$ cat config.mk
export PLATFORM = asap7
export DESIGN_NAME = uart_rx_fifo
export DESIGN_NICKNAME = d
export VERILOG_FILES = /design/src/rtl/uart_pkg.sv /design/src/rtl/uart_rx_fifo_mem.sv /design/src/rtl/uart_rx_fifo.sv
export SDC_FILE = /design/constraint.sdc
export NUM_CORES = 1
export LEC_CHECK = 0
export BUFFER_PORTS_ARGS = -buffer_cell BUFx4_ASAP7_75t_R
export CAP_MARGIN = 20
export CORE_MARGIN = 1.2
export CORE_UTILIZATION = 47
export CORNER = BC
export DETAILED_ROUTE_END_ITERATION = 10
export PLACE_DENSITY_LB_ADDON = 0.25
export RECOVER_POWER = 100
export SLEW_MARGIN = 20
export SYNTH_ARGS = -nofsm -noshare
export SYNTH_HDL_FRONTEND = slang
export SYNTH_HIERARCHICAL = 1
export SYNTH_MINIMUM_KEEP_SIZE = 0
export SYNTH_SLANG_ARGS = --single-unit
$ cat constraint.sdc
# times in ps, capacitances in fF
create_clock -name clock -period 372 [get_ports clock]
set_input_delay 37.2 -clock clock [delete_from_list [all_inputs] [get_ports clock]]
set_output_delay 37.2 -clock clock [all_outputs]
set_load 0.5 [all_outputs]
$ cat src/rtl/uart_pkg.sv
`default_nettype none
// ============================================================================
//  Module      : uart_pkg
//  Description : Shared UART definitions: receiver state encodings, the
//                default maximum word width, and the layout of a stored
//                receive-FIFO entry.
//  Revision    : 1.0  initial release
// ============================================================================
package uart_pkg;

    // Widest data word the receiver can be configured for
    localparam int UART_WIDTH_MAX = 16;

    // Receiver state encodings
    typedef enum logic [2:0] {
        RX_IDLE   = 3'd0,
        RX_START  = 3'd1,
        RX_DATA   = 3'd2,
        RX_PARITY = 3'd3,
        RX_STOP   = 3'd4,
        RX_STORE  = 3'd5
    } uart_rx_state_e;

    // A FIFO entry is {parity_error, data}; the flag sits just above the data
    function automatic int entry_parity_bit(input int width);
        return width;
    endfunction

endpackage
`default_nettype wire

$ cat src/rtl/uart_rx_fifo_mem.sv
`default_nettype none
// ============================================================================
//  Module      : uart_rx_fifo_mem
//  Description : DEPTH x (WIDTH+1) register array, one synchronous write port
//                and one asynchronous read port. Contents are not reset;
//                validity is tracked by the pointers in the parent.
//  Revision    : 1.0  initial release
// ============================================================================
module uart_rx_fifo_mem
    import uart_pkg::*;
#(
    parameter int DEPTH = 16,
    parameter int WIDTH = UART_WIDTH_MAX,
    parameter int AW    = $clog2(DEPTH)
) (
    input  logic             clk,
    input  logic             i_we,
    input  logic [AW-1:0]    i_waddr,
    input  logic [WIDTH:0]   i_wdata,
    input  logic [AW-1:0]    i_raddr,
    output logic [WIDTH:0]   o_rdata
);

    logic [WIDTH:0] r_mem [DEPTH];

    // Write the addressed entry when the parent accepts a push
    always_ff @(posedge clk) begin
        if (i_we) begin
            r_mem[i_waddr] <= i_wdata;
        end
    end

    assign o_rdata = r_mem[i_raddr];

endmodule
`default_nettype wire

$ cat src/rtl/uart_rx_fifo.sv
`default_nettype none
// ============================================================================
//  Module      : uart_rx_fifo
//  Description : Receive-side circular FIFO behind the UART receiver. Detects
//                the rising edge of rx_need_store, stores {parity, data}, and
//                presents the head through a valid/ready handshake. Tracks a
//                sticky overflow flag.
//                Optional macro UART_RX_FIFO_ERR_CNT_EN adds saturating
//                parity-error and framing-error counters; without it both
//                count outputs are tied to zero.
//  Revision    : 1.0  initial release
// ============================================================================
module uart_rx_fifo
    import uart_pkg::*;
#(
    parameter int DEPTH = 16,
    parameter int WIDTH = UART_WIDTH_MAX,
    parameter int CNT_W = 8
) (
    input  logic                       clock,
    input  logic                       reset,
    input  logic                       rx_need_store,
    input  logic [WIDTH-1:0]           rx_bits,
    input  logic                       rx_error_parity,
    input  logic                       rx_error_stop_bit,
    output logic                       out_valid,
    input  logic                       out_ready,
    output logic [WIDTH-1:0]           out_data,
    output logic                       out_error_parity,
    output logic [$clog2(DEPTH):0]     level,
    output logic                       overflow,
    input  logic                       clear_errors,
    output logic [CNT_W-1:0]           error_count_parity,
    output logic [CNT_W-1:0]           error_count_stop
);

    localparam int           AW         = $clog2(DEPTH);
    localparam int           PAR_BIT    = entry_parity_bit(WIDTH);
    localparam logic [AW:0]  c_PTR_ONE  = 1;

    logic            r_ns_d;
    logic [AW:0]     r_wp;
    logic [AW:0]     r_rp;
    logic            r_overflow;
    logic            w_push_req;
    logic            w_empty;
    logic            w_full;
    logic            w_pop;
    logic            w_push_acc;
    logic            w_drop;
    logic [WIDTH:0]  w_rd_word;

    assign w_push_req = rx_need_store & ~r_ns_d;
    assign w_empty    = (r_wp == r_rp);
    assign w_full     = (r_wp[AW-1:0] == r_rp[AW-1:0]) && (r_wp[AW] != r_rp[AW]);
    assign w_pop      = ~w_empty & out_ready;
    // A pop in the same cycle frees the slot the push writes into
    assign w_push_acc = w_push_req & (~w_full | w_pop);
    assign w_drop     = w_push_req & w_full & ~w_pop;

    // Delay rx_need_store for edge detect; reset high so a level present at reset release is ignored
    always_ff @(posedge clock) begin
        if (reset) begin
            r_ns_d <= 1'b1;
        end else begin
            r_ns_d <= rx_need_store;
        end
    end

    // Advance write and read pointers; reset discards contents
    always_ff @(posedge clock) begin
        if (reset) begin
            r_wp <= '0;
            r_rp <= '0;
        end else begin
            if (w_push_acc) begin
                r_wp <= r_wp + c_PTR_ONE;
            end
            if (w_pop) begin
                r_rp <= r_rp + c_PTR_ONE;
            end
        end
    end

    // Sticky overflow; a drop coinciding with clear leaves it set
    always_ff @(posedge clock) begin
        if (reset) begin
            r_overflow <= 1'b0;
        end else if (clear_errors) begin
            r_overflow <= w_drop;
        end else if (w_drop) begin
            r_overflow <= 1'b1;
        end
    end

    uart_rx_fifo_mem #(
        .DEPTH (DEPTH),
        .WIDTH (WIDTH),
        .AW    (AW)
    ) u_mem (
        .clk     (clock),
        .i_we    (w_push_acc),
        .i_waddr (r_wp[AW-1:0]),
        .i_wdata ({rx_error_parity, rx_bits}),
        .i_raddr (r_rp[AW-1:0]),
        .o_rdata (w_rd_word)
    );

    assign out_valid        = ~w_empty;
    assign out_data         = w_rd_word[WIDTH-1:0];
    assign out_error_parity = w_rd_word[PAR_BIT];
    assign level            = r_wp - r_rp;
    assign overflow         = r_overflow;

`ifdef UART_RX_FIFO_ERR_CNT_EN
    localparam logic [CNT_W-1:0] c_CNT_ONE = 1;
    localparam logic [CNT_W-1:0] c_CNT_MAX = '1;

    logic             r_se_d;
    logic [CNT_W-1:0] r_cnt_par;
    logic [CNT_W-1:0] r_cnt_stop;
    logic             w_stop_evt;
    logic             w_par_evt;

    assign w_stop_evt = rx_error_stop_bit & ~r_se_d;
    assign w_par_evt  = w_push_acc & rx_error_parity;

    // Delay the framing-error level for edge detect; reset high like r_ns_d
    always_ff @(posedge clock) begin
        if (reset) begin
            r_se_d <= 1'b1;
        end else begin
            r_se_d <= rx_error_stop_bit;
        end
    end

    // Saturating parity-error counter; an event in the clear cycle yields 1
    always_ff @(posedge clock) begin
        if (reset) begin
            r_cnt_par <= '0;
        end else if (clear_errors) begin
            r_cnt_par <= w_par_evt ? c_CNT_ONE : '0;
        end else if (w_par_evt && (r_cnt_par != c_CNT_MAX)) begin
            r_cnt_par <= r_cnt_par + c_CNT_ONE;
        end
    end

    // Saturating framing-error counter; an event in the clear cycle yields 1
    always_ff @(posedge clock) begin
        if (reset) begin
            r_cnt_stop <= '0;
        end else if (clear_errors) begin
            r_cnt_stop <= w_stop_evt ? c_CNT_ONE : '0;
        end else if (w_stop_evt && (r_cnt_stop != c_CNT_MAX)) begin
            r_cnt_stop <= r_cnt_stop + c_CNT_ONE;
        end
    end

    assign error_count_parity = r_cnt_par;
    assign error_count_stop   = r_cnt_stop;
`else
    // Framing-error level has no consumer when counting is disabled
    logic w_unused_stop;
    assign w_unused_stop      = rx_error_stop_bit;
    assign error_count_parity = '0;
    assign error_count_stop   = '0;
`endif

endmodule
`default_nettype wire

==> results of run 1 <==
[power by group through the flow]
| stage | Combinational (mW) | Sequential [mW] | Clock, mW |
|---|---|---|---|
| floorplan | 0.352 | 1.30 | 0 |
| global placement | 0.434 | 1.30 | 0 |
| detailed placement | 0.434 | 1.30 | 0 |
| CTS | 0.442 | 1.27 | 0.942 |
| global route | 0.459 | 1.27 | 0.980 |
| finish | 0.439 | 1.27 | 0.933 |
[area by class of cell]
cell class	instances	area, um^2
clock buffers	56	7.990
fillers	2036	208.3
inverters	158	7.042
multi-input cells	946	94.26
flip-flops and latches	284	82.83
well taps	150	4.374
tie cells	16	0.6998
repair buffers	108	10.06
[cell usage in the layout (no fill, tap or decap), types with 3 or more instances in the layout]
cell      instances
OA21x2          171
TIELOx1          16
NAND2x1         313
DFFHQNx1        283
NOR2x1          104
AND2x4           13
XNOR2x1           4
BUFx4            51
OA33x2           34
BUFx4f            4
OR3x1             3
INVx1           154
BUFx6f           10
BUFx8            32
OR2x2             4
BUFx2            57
XNOR2x2           6
OR5x1             7
OAI21x1           4
BUFx3             8
AO21x2            4
OR4x1             4
AO21x1          102
AND2x2           13
OA211x2         136
AND3x1            8
[cells by family (layout without fill, tap and decap cells)]
group / count (synthesis) / in the layout / share of synthesized area (%)
AND/OR/NAND/NOR: 475 / 475 / 21.71
AO/OA/AOI/OAI: 453 / 453 / 24.31
buffers and inverters: 310 / 322 / 10.82
adder cells (fa/ha/maj): 4 / 4 / 0.3372
flip-flops: 284 / 284 / 41.63
other: 1 / 16 / 0.02199
XOR/XNOR: 14 / 14 / 1.173
[timing repair]
item | CTS | global route
gates resized for setup | 0 | 4
setup buffers | 0 | 0
hold buffers | 25 | 0
hold endpoints to repair | 278 | 0
endpoints found under the setup margin | 0 | 17
[flip-flops by register name, indices dropped and copies added (netlist names)]
name,count
overflow,1
r_ns_d,1
r_rp,5
r_wp,5
u_mem/r_mem,272
[final timing paths]
kind	start	to	slack (ps)	depth (start not counted)
setup / recovery	r_rp[1]	out_data[6]	11	7
hold / removal	out_ready	r_rp[1]	6	4
setup reg to reg	r_rp[2]	u_mem/r_mem[14][8]	23	7
hold reg to reg	u_mem/r_mem[5][4]	u_mem/r_mem[5][4]	45	2
[per-layer routing]
metal,up-vias,share of wire [%]
M4,83,7.1
M1,5058,-
M7,-,0
M6,0,0
M5,0,2.3
M3,539,47
M2,6867,44
[metrics by stage]
stage	hold slack [ps]	std cells	instance area (um^2)	total power [mW]	util, %
6_report	6.480	1718	207.3	2.639	49.88
5_1_grt	1.689	1718	207.3	2.708	49.88
4_1_cts	3.382	1718	207.9	2.651	50.02
3_5_place_dp	44.71	1637	198.1	1.739	47.66
3_3_place_gp	44.97	1637	198.1	1.739	47.66
2_1_floorplan	33.21	1556	199.6	1.654	-
[worst max-delay path: stages, from the launching register on]
cell,delay [ps]
DFFHQNx1,56
INVx4,47
BUFx6f,33
NAND2x1,7
OA211x2,26
OA33x2,30
AND2x4,16
BUFx4,17
==> impl_metrics.tcl, run 1 <==
set metrics [dict create \
    route.m3.wl_um 1734 \
    hold_viol_final 0 \
    die_w_um 22.97 \
    status "finished clean" \
    cts.sinks 284 \
    drt-total-wl_um 3716 \
    synth_cell_types 38 \
    skew_ps 5.711 \
    drtPass1Iterations 4 \
    drc 0 \
    post-place-ws_ps 65.50 \
    m4_length_um 265 \
    seq_area_frac_synth_pct 41.63 \
    rows 75 \
    end_kind "output pin" \
    crit_arrival_ps 324 \
    p_switching_mw 0.6042 \
    ios 63 \
    async_flop_share_pct 0 \
    dieArea_um2 527.7 \
    vias 12550 \
    synth_warnings 33 \
    antenna_left 0 \
    final_nets 1573 \
    grt_pass1_wl_um 5790 \
    slew_violations 0 \
    setup_slack_ps 10.58 \
    grt_max_degree 69 \
    cts_tree "done" \
    switching_share_pct 22.89 \
    fmax_ghz 2.767 \
    initial_core_util_pct 47.87 \
    clock_power_share_pct 35.4 \
    startpoint_type "flop" \
    core_um2 415.5 \
    intPower_mw 2.035 \
    cap_violations 0 \
    cp_max_fo 40 \
    p_leak_nw 144.1 \
    worst_pin_slew_ps 259.0 \
    vias_per_cell 7.303 \
    p_per_area_nw_per_um2 12730 \
    finalCritPeriodShare_pct 97.16 \
    cts_root_buffer "BUFx4" \
    grt_use_m2_pct 20.86 \
    cts_buffer_depth 3 \
    first_iter_violations 365 \
    clock_latency_ps 71 \
    worstSetupPathType "reg2out" \
    synthFlopType "DFFHQNx1" \
    die_h_um 22.97 \
    syn_area_per_cell_um2 0.1291 \
    routabilityCongestion 0.5393 \
    rsz0062_at_grt "no" \
    drt-m2-wl_um 1629 \
    post_drt_wl_per_cell_um 2.163 \
    htree_num_levels 2 \
    busiest_layer "M2" \
    grt_use_total_pct 8.368 \
    clk_pin_slew_worst_paths_ps 12 \
    fin_crit_ps 361.4 \
    synth_top_area_share_pct 41.63 \
    io_buffers 45 \
    ys_ff_latch 284 \
    cts_inserted_buffers 34 \
    synth_common_cells "NAND2x1 (313), DFFHQNx1 (284), OA21x2 (171)" \
    maxSlewHeadroom_pct 19.05 \
    m4_usage_pct 1.821 \
    yosysTopAreaCell "DFFHQNx1" \
    power_frac_seq_pct 48.0 \
    synthesis.area_um2 198.9 \
    grt-ovfl-total 0 \
    syn-instance-count 1541 \
    hpwl_um 2143 \
    ir_worst_vdd_mv 4.111 \
    p_comb_share_pct 16.6 \
    tns_ps 0 \
    crit_required_ps 335 \
    drive_above_1_share_pct 35.46 \
    area_delta_synth_final_pct 4.193 \
    yosysMostFrequentCell "NAND2x1" \
    grt_pass1_vias 11260 \
    hp-class "in2reg" \
    setup_viol 0 \
    n_antenna_cell 0 \
    yosys-top-cells-area "DFFHQNx1 (42%), NAND2x1 (14%), OA21x2 (8.8%), OA211x2 (8.0%), NOR2x1 (4.6%)" \
    gr-usage-m3_pct 16.43 \
]
(Power assumes the default switching activity.)
==> run 2, diff against run 1 <==
BUFFER_PORTS_ARGS = not set   (was -buffer_cell BUFx4_ASAP7_75t_R)
CORE_ASPECT_RATIO = 2   (was not set)
DONT_BUFFER_PORTS = 1   (was not set)
clock period = 410 ps   (was 372 ps; I/O delays follow)
==> run 2 against run 1 <==
Global-route usage grew 0.40 points. Cell count is 1.1% lower. Register-to-register slack improved by 44 ps. Combinational power decreased by 21%. Die area increased by 1.1%. Worst hold slack got worse by 4.0 ps. Sequential power is 9% lower. Sequential cell count is the same. Worst setup slack improved by 12 ps. Total power fell by 16%. Wire length up 7.2%.
==> impl_metrics.tcl, run 2 (synthesized netlist as in run 1, its figures left out) <==
set metrics [dict create \
    worstSetupPathType "reg2out" \
    antenna_left 0 \
    largest_reg_flops 272 \
    drtPass1Iterations 4 \
    p_comb_share_pct 15.8 \
    die_w_um 16.95 \
    worst_pin_slew_ps 257.9 \
    hpwl_um 2389 \
    layout_common_cells "NAND2x1 (313), DFFHQNx1 (284), OA21x2 (171)" \
    seq_area_um2 82.81 \
    first_iter_violations 234 \
    io_buffers 0 \
    finalCritPeriodShare_pct 94.60 \
    ff2ff_path_depth 9 \
    largestRegisters "u_mem/r_mem: 272 flops, r_rp: 5 flops, r_wp: 5 flops" \
    crit_buf_inv 2 \
    grt_pass1_wl_um 5983 \
    fmax_ghz 2.578 \
    p_per_area_nw_per_um2 11000 \
    post_drt_wl_per_cell_um 2.344 \
    initial_core_util_pct 47.58 \
    drc 0 \
    critPathLaunch "r_rp[1]" \
    ir_worst_vdd_mv 4.489 \
    dieArea_um2 533.7 \
    status "finished clean" \
    whs_ps 2.518 \
    fin_crit_ps 387.9 \
    maxSlewHeadroom_pct 19.40 \
    cp_top_family "buffers and inverters" \
    vias_per_cell 7.369 \
    p_switching_mw 0.5376 \
    vias 12520 \
    crit_required_ps 369 \
    ctsResizeCount 0 \
    drive_above_1_share_pct 31.78 \
    fillers 2152 \
    setup_viol 0 \
    cp.depth 5 \
    largest-register "u_mem/r_mem" \
    clock_latency_ps 63 \
    cts_root_buffer "BUFx8" \
    clk_pin_slew_worst_paths_ps 14 \
    cts.sinks 284 \
    r2r_end "u_mem/r_mem[12][14]" \
    htree_num_levels 1 \
    multi_input_area_um2 93.97 \
    cts_inserted_buffers 15 \
    final_nets 1503 \
    clock_power_share_pct 32.2 \
    path_cells "INVx3 -> BUFx3 -> OA211x2 -> OA33x2 -> AND2x2" \
    slew_violations 0 \
    hp-start "reset" \
    drt-total-wl_um 3983 \
    area_delta_synth_final_pct 0.8280 \
    n_antenna_cell 0 \
    crit_path_max_incr_delay_ps 56 \
    end_kind "output pin" \
    route.m3.wl_um 2116 \
    grt_use_total_pct 8.771 \
    cp_max_fo 49 \
    ios 63 \
    dpl_cell_area_um2 194.5 \
    hold_viol_final 0 \
    final_common_cell "NAND2x1" \
    startpoint_type "flop" \
    drt-m2-wl_um 1524 \
    setup_slack_ps 22.13 \
    post-place-ws_ps 88.81 \
    grt_max_degree 71 \
    rsz0062_at_grt "no" \
    skew_ps 4.902 \
    r2r-start "r_wp[1]" \
    grt_pass1_vias 11250 \
    routabilityCongestion 0.5387 \
    m4_length_um 269 \
    crit_arrival_ps 347 \
    switching_share_pct 24.38 \
    intPower_mw 1.668 \
    hp-class "in2reg" \
    cap_violations 0 \
    fin_area_um2 200.6 \
    r2r_slack_ps 68 \
    die_h_um 31.49 \
    crit_end "out_data[15]" \
    tns_ps 0 \
    worst_path_max_delay_cell "DFFHQNx1" \
    p_leak_nw 136.7 \
    core_um2 418.1 \
    cts_tree "done" \
    rows 107 \
    cts_buffer_depth 3 \
    power_frac_seq_pct 52.0 \
    power_mw 2.205 \
    grt-ovfl-total 0 \
]
run 2: worst min path at each step:
stage               to  slack (ps)  depth (start not counted)
2_1_floorplan  r_rp[3]          37                          1
3_3_place_gp   r_rp[3]          37                          1
3_5_place_dp   r_rp[3]          38                          1
4_1_cts        r_wp[3]           2                          2
5_1_grt        r_wp[3]           3                          2
6_report       r_wp[2]           3                          3
run 2: final cells by class:
type	count	area share [%]
clock buffers	21	2.523
well taps	214	3.111
repair buffers	57	2.195
multi-input cells	946	46.85
flip-flops and latches	284	41.29
clock inverters	3	0.1817
inverters	158	3.497
tie cells	16	0.3489
run 2: per-layer routing:
metal,vias to the layer above,part of all wire (%),global-route usage (%)
M1,4904,-,-
M2,7090,38,19.25
M3,484,53,19.84
M4,42,6.8,1.500
M5,0,1.8,1.471
M6,0,0,0
M7,-,0,0
run 2: through the flow:
step | util (%) | instances
after floorplan | - | 1556
after global placement | 46.52 | 1649
after detailed placement | 46.52 | 1649
after CTS | 48.27 | 1699
after global routing | 47.97 | 1699
final | 47.97 | 1699
run 2: tightest hold or removal path, cell delays in order:
cell	delay, ps
INVx1	19
OAI21x1	10
AOI21x1	6
run 2: timing repair:
item,4_1_cts,5_1_grt
hold buffers,26,0
endpoints found under the setup margin,0,0
setup buffers,0,0
hold endpoints to repair,279,0
run 2: power by group through the flow:
stage / logic (mW) / registers [mW] / clock network (mW)
6_report: 0.349 / 1.15 / 0.711
4_1_cts: 0.358 / 1.15 / 0.718
2_1_floorplan: 0.319 / 1.18 / 0
3_3_place_gp: 0.335 / 1.18 / 0
5_1_grt: 0.365 / 1.15 / 0.742
3_5_place_dp: 0.335 / 1.18 / 0
==> run 3, diff against run 2 <==
ABC_AREA = 1   (was not set)
==> run 3 against run 2 <==
Clock power up 5.8%. Global-route usage is 0.35 points higher. Via count grew 4.8%. Sequential cell count unchanged. Worst setup slack gained 1.3 ps. Sequential power decreased by 3%. Area after synthesis grew 6.8%. Worst hold slack improved by 3.4 ps. Die area is 6.0% higher. First-iteration DRC count shrank 28%. Synthesized cell count is 4.5% higher. Wire length increased by 7.4%. Largest cell class unchanged.
==> impl_metrics.tcl, run 3 <==
set metrics [dict create \
    cts.sinks 284 \
    initial_core_util_pct 47.80 \
    synthesis.area_um2 212.4 \
    first_iter_violations 168 \
    die_w_um 17.43 \
    grt_pass1_wl_um 6631 \
    ctsResizeCount 0 \
    slew_violations 0 \
    end_kind "output pin" \
    crit_arrival_ps 346 \
    power_mw 2.123 \
    syn-instance-count 1611 \
    core_um2 444.3 \
    dpl_cell_area_um2 208.7 \
    die_h_um 32.46 \
    final_common_cell "NAND2x1" \
    grt_use_total_pct 9.123 \
    synth_common_cells "NAND2x1 (391), DFFHQNx1 (284), OA21x2 (246)" \
    worstSetupPathType "reg2out" \
    worst_path_max_delay_cell "BUFx2" \
    clk_pin_slew_worst_paths_ps 18 \
    startpoint_type "flop" \
    area_delta_synth_final_pct 1.538 \
    grt-ovfl-total 0 \
    p_per_area_nw_per_um2 9846 \
    cap_violations 0 \
    hold_viol_final 0 \
    drive_above_1_share_pct 24.97 \
    p_leak_nw 148.7 \
    synth_cell_types 30 \
    antenna_left 0 \
    drc 0 \
    ir_worst_vdd_mv 5.644 \
    largest_reg_flops 272 \
    path_cells "INVx3 -> BUFx2 -> NOR2x1 -> OAI21x1 -> AOI21x1 -> NAND2x1 -> NAND2x1" \
    yosysTopAreaCell "DFFHQNx1" \
    worst_pin_slew_ps 291.8 \
    synth_top_area_share_pct 38.99 \
    final_nets 1579 \
    cts_tree "done" \
    cp_top_family "buffers and inverters" \
    fillers 2256 \
    hpwl_um 2524 \
    grt_max_degree 96 \
    cts_inserted_buffers 15 \
    rsz0062_at_grt "no" \
    setup_viol 0 \
    routabilityCongestion 0.5375 \
    fmax_ghz 2.587 \
    crit_path_max_incr_delay_ps 78 \
    skew_ps 6.153 \
    cp_common_cell "NAND2x1" \
    dieArea_um2 565.8 \
    maxSlewHeadroom_pct 8.805 \
    cts_root_buffer "BUFx8" \
    cp_max_fo 40 \
    async_flop_share_pct 0 \
    post_drt_wl_per_cell_um 2.401 \
    layout_common_cells "NAND2x1 (408), DFFHQNx1 (284), OA21x2 (246)" \
    crit_buf_inv 2 \
    finalCritPeriodShare_pct 94.29 \
    io_buffers 0 \
    largest-register "u_mem/r_mem" \
    cts_buffer_depth 3 \
    ys_ff_latch 284 \
    multi_input_area_um2 112.5 \
    tns_ps 0 \
    vias 13120 \
    yosysMostFrequentCell "NAND2x1" \
    hp-class "in2reg" \
    fin_crit_ps 386.6 \
    syn_area_per_cell_um2 0.1318 \
    n_antenna_cell 0 \
    fin_area_um2 215.6 \
    status "finished clean" \
    crit_required_ps 369 \
    drtPass1Iterations 3 \
    rows 110 \
    clock_latency_ps 64 \
    drt-total-wl_um 4279 \
    grt_pass1_vias 12380 \
    yosys-top-cells-area "DFFHQNx1 (39%), NAND2x1 (16%), OA21x2 (12%), AOI21x1 (11%), OAI21x1 (4.2%)" \
    largestRegisters "u_mem/r_mem: 272 flops, r_rp: 5 flops, r_wp: 5 flops" \
    ios 63 \
    synthFlopType "DFFHQNx1" \
    vias_per_cell 7.363 \
    seq_area_frac_synth_pct 38.99 \
    seq_area_um2 82.81 \
    synth_warnings 33 \
    htree_num_levels 1 \
]
-- run 3: per-stage QoR --
| step | util [%] | setup slack, ps | hold WS, ps | instances |
|---|---|---|---|---|
| after floorplan | - | 138.1 | 42.99 | 1626 |
| after global placement | 46.99 | 91.16 | 37.22 | 1727 |
| after detailed placement | 46.99 | 89.48 | 37.23 | 1727 |
| after CTS | 48.77 | 36.77 | 4.437 | 1780 |
| after global routing | 48.54 | 10.76 | 2.922 | 1782 |
| final | 48.54 | 23.39 | 5.908 | 1782 |
-- run 3: kinds of logic (layout without fill, tap and decap cells) --
group                    after synthesis  after routing  share of synthesized area, %
buffers and inverters                199            135                         7.394
other                                  1             16                       0.02060
adder cells (fa/ha/maj)                3              3                        0.2540
AND/OR/NAND/NOR                      524            524                         22.50
flip-flops                           284            284                         38.99
AO/OA/AOI/OAI                        581            581                         29.38
XOR/XNOR                              19             19                         1.449
-- run 3: layout make-up --
cell class,instances,area share (%)
clock inverter,3,0.1352
inverter,59,1.305
timing repair buffer,51,2.116
tap,220,2.975
sequential,284,38.40
multi-input combinational,1127,52.16
clock buffer,22,2.583
tie,16,0.3245
-- run 3: final timing paths --
check             slack, ps                 to         startpoint  cells after the start
setup / recovery         23        out_data[0]            r_rp[0]                      7
hold reg to reg          44  u_mem/r_mem[2][6]  u_mem/r_mem[2][6]                      2
setup reg to reg         26  u_mem/r_mem[1][2]            r_rp[2]                      8
hold / removal            6  u_mem/r_mem[8][6]         rx_bits[6]                      2
-- run 3: timing repair --
item,in CTS,in global routing
hold endpoints to repair,284,0
setup buffers,0,0
hold buffers,28,0
endpoints found under the setup margin,0,0
-- run 3: worst register-to-register path: cells and delay by family, from the launching register on --
kind / cells / stage delay [ps]
simple gates: 5 / 227
flops: 1 / 58
compound gates: 2 / 56
xor+xnor: 1 / 34
-- run 3: metal layers --
layer  global-route usage (%)  share of wire [%]  wire length (um)
M2                      20.80                 40              1703
M3                      20.41                 53              2271
M4                      1.183                5.5               236
M5                      1.412                1.6                68
M6                          0                  0                 0
M7                          0                  0                 0
-- run 3: report_power, final --
part | leakage, nW | internal (mW) | switching, mW
combinational | 106 | 0.104 | 0.153
clock | 5.69 | 0.383 | 0.369
sequential | 37.2 | 1.09 | 0.0257
